## config.mk

```make
export PLATFORM = ihp-sg13g2
export DESIGN_NAME = instr_fetch_ctrl
export DESIGN_NICKNAME = d
export VERILOG_FILES = /design/src/rtl/cpu16_pkg.sv /design/src/rtl/instr_fetch_ctrl_fetch_out_reg.sv /design/src/rtl/instr_fetch_ctrl.sv
export SDC_FILE = /design/constraint.sdc
export NUM_CORES = 1
export LEC_CHECK = 0
export BUFFER_PORTS_ARGS = -buffer_cell sg13g2_buf_4
export CORE_MARGIN = 25
export CORE_UTILIZATION = 35
export CTS_BUF_LIST = sg13g2_buf_4 sg13g2_buf_8
export DETAILED_ROUTE_END_ITERATION = 8
export PLACE_DENSITY_LB_ADDON = 0.2
export SETUP_SLACK_MARGIN = 0.2
export SYNTH_ARGS = -nofsm -noshare
export SYNTH_HDL_FRONTEND = slang
export SYNTH_SLANG_ARGS = --single-unit
```

## constraint.sdc

```tcl
create_clock -name clk -period 1.09 [get_ports clk]
set_input_delay 0 -clock clk [delete_from_list [all_inputs] [get_ports clk]]
set_output_delay 0 -clock clk [all_outputs]
set_load 0.05 [all_outputs]
```

## src/rtl/cpu16_pkg.sv

```systemverilog
// Shared definitions for the 16-bit custom processor: default widths,
// default program length and the fetch sequencer state encoding.
package cpu16_pkg;

    localparam int CPU_PC_W     = 8;
    localparam int CPU_INSTR_W  = 16;
    localparam int CPU_PROG_LEN = 13;

    typedef enum logic [1:0] {
        ST_IDLE  = 2'd0,
        ST_FETCH = 2'd1,
        ST_HALT  = 2'd2
    } fetch_state_e;

endpackage

```

## src/rtl/instr_fetch_ctrl_fetch_out_reg.sv

```systemverilog
// One-entry valid/ready holding register for fetched instructions.
// flush beats load; load captures a new entry; ready without load drains it.
module fetch_out_reg #(
    parameter int DATA_W = 16,
    parameter int ADDR_W = 8
) (
    input  logic              clk,
    input  logic              rst_n,
    input  logic              flush,
    input  logic              load,
    input  logic              ready,
    input  logic [DATA_W-1:0] load_instr,
    input  logic [ADDR_W-1:0] load_pc,
    output logic              valid,
    output logic [DATA_W-1:0] instr,
    output logic [ADDR_W-1:0] pc
);

    logic              valid_r;
    logic [DATA_W-1:0] instr_r;
    logic [ADDR_W-1:0] pc_r;

    // Holding register: flush, load a new entry, drain on ready, or hold.
    always_ff @(posedge clk or negedge rst_n) begin
        if (!rst_n) begin
            valid_r <= 1'b0;
            instr_r <= '0;
            pc_r    <= '0;
        end else if (flush) begin
            valid_r <= 1'b0;
        end else if (load) begin
            valid_r <= 1'b1;
            instr_r <= load_instr;
            pc_r    <= load_pc;
        end else if (ready) begin
            valid_r <= 1'b0;
        end else begin
            valid_r <= valid_r;
        end
    end

    assign valid = valid_r;
    assign instr = instr_r;
    assign pc    = pc_r;

endmodule

```

## src/rtl/instr_fetch_ctrl.sv

```systemverilog
// Fetch sequencer: owns the PC, addresses the combinational instruction
// ROM and hands fetched words to decode through a one-entry register.
// Optional feature macro: FETCH_BOUND_CHECK_EN (halt fetch at PROG_LEN).
module instr_fetch_ctrl
    import cpu16_pkg::*;
#(
    parameter int PC_W     = CPU_PC_W,
    parameter int INSTR_W  = CPU_INSTR_W,
    parameter int PROG_LEN = CPU_PROG_LEN
) (
    input  logic               clk,
    input  logic               rst_n,
    input  logic               start,
    input  logic               stop,
    output logic [PC_W-1:0]    imem_addr,
    input  logic [INSTR_W-1:0] imem_data,
    output logic               out_valid,
    input  logic               out_ready,
    output logic [INSTR_W-1:0] out_instr,
    output logic [PC_W-1:0]    out_pc,
    input  logic               redirect_valid,
    input  logic [PC_W-1:0]    redirect_pc,
    output logic               halted,
    output logic [15:0]        fetch_count
);

    fetch_state_e      state_r;
    fetch_state_e      state_nxt_s;
    logic [PC_W-1:0]   pc_r;
    logic [PC_W-1:0]   pc_nxt_s;
    logic [15:0]       count_r;
    logic              load_cond_s;
    logic              load_s;
    logic              flush_s;
    logic              accept_s;
    logic              bound_hit_s;

    assign load_cond_s = !out_valid || out_ready;
    assign accept_s    = out_valid && out_ready;

`ifdef FETCH_BOUND_CHECK_EN
    logic halted_r;

    assign bound_hit_s = (32'(pc_r) >= 32'(PROG_LEN));

    // halted mirrors the HALT state, registered alongside it.
    always_ff @(posedge clk or negedge rst_n) begin
        if (!rst_n) begin
            halted_r <= 1'b0;
        end else begin
            halted_r <= (state_nxt_s == ST_HALT);
        end
    end

    assign halted = halted_r;
`else
    logic unused_prog_len_s;

    assign bound_hit_s       = 1'b0;
    assign unused_prog_len_s = (PROG_LEN > 0);
    assign halted            = 1'b0;
`endif

    // Next-state, next-PC, load and flush decisions; stop wins over all.
    always_comb begin
        state_nxt_s = state_r;
        pc_nxt_s    = pc_r;
        load_s      = 1'b0;
        flush_s     = 1'b0;
        if (stop) begin
            state_nxt_s = ST_IDLE;
            flush_s     = 1'b1;
            if (redirect_valid) begin
                pc_nxt_s = redirect_pc;
            end else begin
                pc_nxt_s = pc_r;
            end
        end else begin
            case (state_r)
                ST_IDLE: begin
                    if (start) begin
                        state_nxt_s = ST_FETCH;
                    end else begin
                        state_nxt_s = ST_IDLE;
                    end
                end
                ST_FETCH: begin
                    if (redirect_valid) begin
                        pc_nxt_s = redirect_pc;
                        flush_s  = 1'b1;
                    end else if (load_cond_s) begin
                        if (bound_hit_s) begin
                            state_nxt_s = ST_HALT;
                        end else begin
                            load_s   = 1'b1;
                            pc_nxt_s = pc_r + PC_W'(1'b1);
                        end
                    end else begin
                        pc_nxt_s = pc_r;
                    end
                end
                ST_HALT: begin
                    if (redirect_valid) begin
                        state_nxt_s = ST_FETCH;
                        pc_nxt_s    = redirect_pc;
                        flush_s     = 1'b1;
                    end else begin
                        state_nxt_s = ST_HALT;
                    end
                end
                default: begin
                    state_nxt_s = ST_IDLE;
                    flush_s     = 1'b1;
                end
            endcase
        end
    end

    // State and program counter registers.
    always_ff @(posedge clk or negedge rst_n) begin
        if (!rst_n) begin
            state_r <= ST_IDLE;
            pc_r    <= '0;
        end else begin
            state_r <= state_nxt_s;
            pc_r    <= pc_nxt_s;
        end
    end

    // Accepted-instruction counter, saturating at all ones.
    always_ff @(posedge clk or negedge rst_n) begin
        if (!rst_n) begin
            count_r <= 16'd0;
        end else if (accept_s && (count_r != 16'hFFFF)) begin
            count_r <= count_r + 16'd1;
        end else begin
            count_r <= count_r;
        end
    end

    fetch_out_reg #(
        .DATA_W(INSTR_W),
        .ADDR_W(PC_W)
    ) u_out_reg (
        .clk       (clk),
        .rst_n     (rst_n),
        .flush     (flush_s),
        .load      (load_s),
        .ready     (out_ready),
        .load_instr(imem_data),
        .load_pc   (pc_r),
        .valid     (out_valid),
        .instr     (out_instr),
        .pc        (out_pc)
    );

    assign imem_addr   = pc_r;
    assign fetch_count = count_r;

endmodule

```

==> impl_metrics.csv, run 1 <==
group,metric,value,unit
drt,wl,9910,um
cells_and_area,stdcell_count,386,
logic_synthesis,yosys_warnings,1,
setup_path,crit_path_cell_trace,"and4_2 -> nand3_1 -> buf_2 -> nor3_2 -> nand3_1 -> xnor2_1",
setup_path,required,1210,ps
power_and_ir_drop,power.density,814,nW/um^2
logic_synthesis,ys_types,27,
timing,slew_headroom,91.1,%
clock_tree,cts-root-buf,"buf_4",
power_and_ir_drop,power_switching,1.44,mW
floorplan,die_area,25500,sq um
clock_tree,htreeDepth,3,
floorplan,num_rows,28,
drt,wl_metal4,134,um
placed_design,place_inst,314,
hold_path,hp-start,"out_ready",
setup_path,worst-r2r-setup-slack,60,ps
power_and_ir_drop,p_int,3.95,mW
setup_path,worst-path-buf-inv,1,
logic_synthesis,synthCells,211,
power_and_ir_drop,power.share.clock,13.5,%
clock_tree,clk_pin_slew,50,ps
power_and_ir_drop,p_seq_share,58.0,%
floorplan,coreArea,11500,sq um
timing,drv_fanout,0,
drt,wl_metal3,4150,um
placed_design,gp_congestion,0.500,
logic_synthesis,yosysTopAreaCell,"dfrbpq_1",
setup_path,crit_path_end_kind,"flip-flop",
drt,drtPass1Iterations,4,
power_and_ir_drop,combPwrFrac,28.5,%
hold_path,whs_path_depth,4,
hold_path,hp-class,"input pin to flip-flop",
setup_path,cp_max_fo,5,
placed_design,dp_hpwl,7390,um
clock_tree,cts_tree,"built",
floorplan,die_h,160,um
logic_synthesis,synth.top_cell.area_share,59.5,%
setup_path,cp_common_cell,"nand3_1",
setup_path,crit_slowest_cell,"dfrbpq_2",
timing,fin_crit,1030,ps
cells_and_area,synthToLayoutAreaGrowth,57.7,%
drt,vias,2070,
timing,fmax,974,MHz
setup_path,r2r.worst_path.cells,6,
cells_and_area,n_antenna_cell,0,
cells_and_area,post-route-cell-area,6620,sq um
setup_path,slowest_delay,190,ps
timing,rsz0062_at_grt,"true",
logic_synthesis,netlist_area,4200,sq um
setup_path,start_kind,"flip-flop",
clock_tree,clk_path_buf_depth,2,
logic_synthesis,ys_ff_latch,51,
logic_synthesis,ys.flop_type,"dfrbpq_1",
setup_path,crit_type,"flip-flop to flip-flop",
drt,drcViolationCount,0,
drt,viasPerCell,5.36,
power_and_ir_drop,swShare,26.7,%
global_route,grt_usage,5.35,%
power_and_ir_drop,p_leak,362,nW
hold_path,whs_endpoint,"fetch_count[1]$_DFFE_PN0P_",
cells_and_area,fin_nets,412,
logic_synthesis,yosys-top-cells-area,"dfrbpq_1 59%, mux2_1 10%, nand3_1 3.2%",
drt,first_iter_violations,117,
logic_synthesis,yosysSeqAreaShare,59.5,%
global_route,grt_max_degree,9,
drt,drtAntennaViolNets,0,
clock_tree,clock_sinks,51,
clock_tree,insertion_delay,240,ps
timing,hold_viol,0,
clock_tree,cts_buffers,9,
cells_and_area,drive_gt1_share,35.5,%
global_route,first_global_vias,2172,
status,outcome,"finished clean",
global_route,grt_first_pass_wirelength,15200,um
drt,wl_per_cell,25.7,um
placed_design,placed_area,5600,sq um
setup_path,r2r_start,"fetch_count[0]$_DFFE_PN0P_",
timing,worstMarginPinSlew,224,ps
global_route,gr-total-overflow,0,
global_route,antenna_found_initial,0,
logic_synthesis,avgSynthCellArea,19.9,sq um
floorplan,ios,80,
logic_synthesis,yosys-top-cells-count,"51 x dfrbpq_1, 24 x mux2_1, 18 x nor2_1",
floorplan,die_w,160,um
logic_synthesis,yosysMostFrequentCell,"dfrbpq_1",
setup_path,cp.arrival,1150,ps
logic_synthesis,synth_nets,241,
setup_path,r2r_end,"fetch_count[11]$_DFFE_PN0P_",
timing,skew,4.57,ps
setup_path,crit_family,"simple AND/OR/NAND/NOR gates",
timing,finalCritPeriodShare,94.2,%
run,drv_cap,0,
floorplan,num_tap_cells,0,
timing,setup_viol,0,
floorplan,initial_utilization,36.4,%
power_and_ir_drop,ir_drop,4.76,mV
drt,metal2_length,5630,um
placed_design,port_buffers,78,
timing,drv_slew,0,
## worst max path at each step
stage                                            from                          end  slack, ps  depth (start not counted)
after floorplan           u_out_reg.valid$_DFFE_PN0P_  fetch_count[11]$_DFFE_PN0P_        -80                          5
after global placement    fetch_count[11]$_DFFE_PN0P_   fetch_count[1]$_DFFE_PN0P_         50                          4
after detailed placement       state_r[1]$_DFFE_PN0P_     imem_addr[7]$_DFFE_PN0P_         30                          5
after CTS                  fetch_count[0]$_DFFE_PN0P_  fetch_count[11]$_DFFE_PN0P_         80                          6
after global routing       fetch_count[0]$_DFFE_PN0P_  fetch_count[11]$_DFFE_PN0P_        -20                          6
final                      fetch_count[0]$_DFFE_PN0P_  fetch_count[11]$_DFFE_PN0P_         60                          6
## cells in the final DEF (no fill, tap or decap), drive strengths merged, types with 6 or more instances in the layout
master and count:
nand2 9, nor3 7, a21oi 12, nand3 15, nor2b 7, and2 6
nor2 18, inv 13, a22oi 11, dlygate4sd3 29, mux2 24, buf 148
o21ai 10, dfrbpq 51
## per-stage QoR
stage	setup TNS (ps)	utilization (%)	hold slack, ps	power, mW	worst slack (ps)
global route	-20.8	57.4	30.4	5.62	-20.8
floorplan	-234	-	52.7	3.98	-76.9
global placement	0	48.6	160	4.59	45.9
finish	0	57.4	39.9	5.39	62.9
detailed placement	0	48.6	162	4.60	27.0
CTS	0	55.6	30.6	5.42	75.8
## power by group through the flow
stage                     Combinational, mW  Sequential, mW  Clock (mW)
final                                  1.54            3.13       0.728
after global routing                   1.63            3.17       0.828
after CTS                              1.53            3.13       0.755
after detailed placement               1.42            3.18           0
after global placement                 1.42            3.18           0
after floorplan                       0.284            3.70           0
## layer usage
| layer | part of all wire [%] | global-route usage, % | vias to the layer above |
|---|---|---|---|
| Metal4 | 1.4 | 0 | 0 |
| Metal2 | 57 | 14.1 | 920 |
| Metal5 | 0 | 0 | - |
| Metal3 | 42 | 7.96 | 19 |
| Metal1 | - | - | 1131 |
## cell type report
type,instances,area (sq um)
clock buffers,9,131
clock inverters,6,32.7
fillers,619,4910
inverters,7,38.1
multi-input cells,144,1650
flip-flops and latches,51,2530
tie cells,1,7.26
repair buffers,168,2230
## what timing repair did
| item | in CTS | in global routing |
|---|---|---|
| endpoints found under the setup margin | 44 | 49 |
| hold endpoints to repair | 30 | 0 |
| pin swaps | 17 | 13 |
| setup buffers | 20 | 8 |
| resized for setup | 8 | 19 |
| hold buffers | 29 | 0 |
## registers in the layout (all words and copies together) (netlist names)
signal / flops
u_out_reg.valid: 1
imem_addr: 8
state_r: 2
u_out_reg.pc: 8
u_out_reg.instr: 16
fetch_count: 16
## tightest hold or removal path, cell delays in order
cell and delay, ps:
buf_4 60, and3_1 90, nor2_1 60, a21oi_1 40
## kinds of logic (layout without fill, tap and decap cells)
logic type	count (synthesis)	count (layout)	synth area share [%]
AO/OA/AOI/OAI	34	34	7.94
XOR/XNOR	6	6	2.07
buffers and inverters	15	190	2.51
flip-flops	51	51	59.5
multiplexers	24	24	10.4
other	1	1	0.173
AND/OR/NAND/NOR	80	80	17.5
Power figures use the tool's default switching activity.
==> inputs of run 2 (changes only) <==
--- a/config.mk
+++ b/config.mk
@@ -7,7 +7,7 @@
 export LEC_CHECK = 0
 export BUFFER_PORTS_ARGS = -buffer_cell sg13g2_buf_4
 export CORE_MARGIN = 25
-export CORE_UTILIZATION = 35
+export CORE_UTILIZATION = 44
 export CTS_BUF_LIST = sg13g2_buf_4 sg13g2_buf_8
 export DETAILED_ROUTE_END_ITERATION = 8
 export PLACE_DENSITY_LB_ADDON = 0.2
==> impl_metrics.csv, run 2 (synthesized netlist as in run 1, its figures left out) <==
group,metric,value,unit
status,outcome,"finished clean",
clock_tree,clk_pin_slew,50,ps
timing,slew_headroom,90.6,%
power_and_ir_drop,power,5.45,mW
setup_path,worst-path-buf-inv,0,
floorplan,die_w,148,um
setup_path,critPathLaunch,"imem_addr[3]$_DFFE_PN0P_",
drt,drtPass1Iterations,4,
cells_and_area,drive_gt1_share,35.0,%
timing,fmax,964,MHz
setup_path,slowest_delay,230,ps
clock_tree,insertion_delay,230,ps
timing,rsz0062_at_grt,"true",
setup_path,crit_path_end_kind,"flip-flop",
timing,drv_fanout,0,
setup_path,cp.arrival,1150,ps
setup_path,crit_slowest_cell,"dfrbpq_2",
global_route,grt_first_pass_wirelength,15900,um
setup_path,cp_max_fo,7,
global_route,first_global_vias,2252,
placed_design,gp_congestion,0.512,
floorplan,die_h,148,um
cells_and_area,final_cell_mix,"87 x buf_4, 50 x buf_1, 34 x dfrbpq_1, 27 x dlygate4sd3_1, 24 x mux2_1",
run,drv_cap,0,
setup_path,start_kind,"flip-flop",
floorplan,ios,80,
setup_path,r2r_start,"imem_addr[3]$_DFFE_PN0P_",
timing,worst_slack,52.2,ps
drt,viasPerCell,5.53,
global_route,gr-total-overflow,0,
floorplan,num_tap_cells,0,
floorplan,num_rows,25,
global_route,antenna_found_initial,0,
timing,hold_viol,0,
power_and_ir_drop,p_leak,222,nW
drt,drtAntennaViolNets,0,
timing,drv_slew,0,
global_route,grt_usage,6.53,%
timing,finalCritPeriodShare,95.2,%
timing,worstMarginPinSlew,235,ps
power_and_ir_drop,ir_drop,10.9,mV
cells_and_area,synthToLayoutAreaGrowth,57.8,%
timing,fin_crit,1040,ps
setup_path,r2r_end,"imem_addr[7]$_DFFE_PN0P_",
clock_tree,clk_path_buf_depth,2,
drt,wl_per_cell,27.1,um
hold_path,hp-class,"input pin to flip-flop",
setup_path,worst-r2r-setup-slack,50,ps
floorplan,initial_utilization,45.8,%
placed_design,port_buffers,78,
setup_path,crit_type,"flip-flop to flip-flop",
timing,skew,8.10,ps
placed_design,place_ws,-11.7,ps
cells_and_area,n_antenna_cell,0,
setup_path,required,1200,ps
clock_tree,htreeDepth,3,
drt,drcViolationCount,0,
clock_tree,cts_tree,"built",
global_route,grt_max_degree,9,
setup_path,path_depth,5,
drt,first_iter_violations,104,
setup_path,cp_common_cell,"nand3_1",
setup_path,crit_path_cell_trace,"nand2b_1 -> nor4_2 -> nand3_1 -> or4_1 -> nand3_1",
setup_path,r2r.worst_path.cells,5,
setup_path,timing.critical_path.to,"imem_addr[7]$_DFFE_PN0P_",
floorplan,die_area,21800,sq um
drt,vias,2150,
cells_and_area,fin_nets,414,
floorplan,coreArea,9160,sq um
clock_tree,cts_buffers,9,
clock_tree,cts-root-buf,"buf_4",
timing,setup_viol,0,
power_and_ir_drop,power.density,823,nW/um^2
placed_design,dp_hpwl,7500,um
setup_path,crit_family,"simple AND/OR/NAND/NOR gates",
drt,wl,10500,um
clock_tree,clock_sinks,51,
cells_and_area,nFillCells,398,
cells_and_area,final_common_cell,"buf_4",
run 2: cell types whose count changed in the layout (fill, tap and decap cells not counted), sizes merged:
cell	previous run	this run
dlygate4sd3	29	27
buf	148	152
inv	13	14
run 2: worst min-delay path by stage:
| stage | start | end | slack (ps) | cells past startpoint |
|---|---|---|---|---|
| 6_report | redirect_pc[2] | imem_addr[2]$_DFFE_PN0P_ | 30 | 4 |
| 5_1_grt | redirect_pc[2] | imem_addr[2]$_DFFE_PN0P_ | 40 | 4 |
| 4_1_cts | redirect_pc[7] | imem_addr[7]$_DFFE_PN0P_ | 0.1 | 3 |
| 3_5_place_dp | stop | state_r[0]$_DFFE_PN0P_ | 160 | 2 |
| 3_3_place_gp | stop | state_r[0]$_DFFE_PN0P_ | 160 | 2 |
| 2_1_floorplan | stop | state_r[0]$_DFFE_PN0P_ | 50 | 1 |
run 2: layout make-up:
class                           count  area, sq um  area share, %
Inverter                            7         39.9          0.602
Tie cell                            1         7.26          0.109
Clock inverter                      7         38.1          0.575
Sequential cell                    51         2530           38.2
Timing Repair Buffer              170         2220           33.6
Clock buffer                        9          131           1.97
Multi-Input combinational cell    144         1660           25.0
run 2: routing by layer:
| metal | GRT usage (%) | routed length [um] | share of wire (%) |
|---|---|---|---|
| Metal2 | 18.4 | 6470 | 61 |
| Metal3 | 8.84 | 3930 | 37 |
| Metal5 | 0 | 0 | 0 |
| Metal4 | 0 | 136 | 1.3 |
run 2: worst reg2reg max path, delay by kind of cell (launching register included):
family / cells / stage delay [ps]
DFF: 1 / 230
and+or+nand+nor: 5 / 690
run 2: power by group:
group	internal (mW)	total [mW]	switching (mW)
clock network	0.325	0.758	0.433
registers	2.97	3.12	0.154
logic	0.662	1.58	0.914
run 2: per-stage QoR:
step	cells	util [%]	hold WS (ps)	TNS, ps	area (sq um)
2_1_floorplan	211	-	52.7	-234	4350
3_3_place_gp	315	61.0	159	0	5590
3_5_place_dp	315	61.0	160	-11.7	5590
4_1_cts	385	71.5	0.0969	0	6550
5_1_grt	389	72.3	35.9	-86.1	6630
6_report	389	72.3	34.2	0	6630
run 2: what timing repair did:
item	CTS	global route
pin swaps	22	12
hold endpoints to repair	26	1
setup endpoints to repair	44	48
setup buffers	28	3
hold buffers	26	1
gates resized for setup	24	7
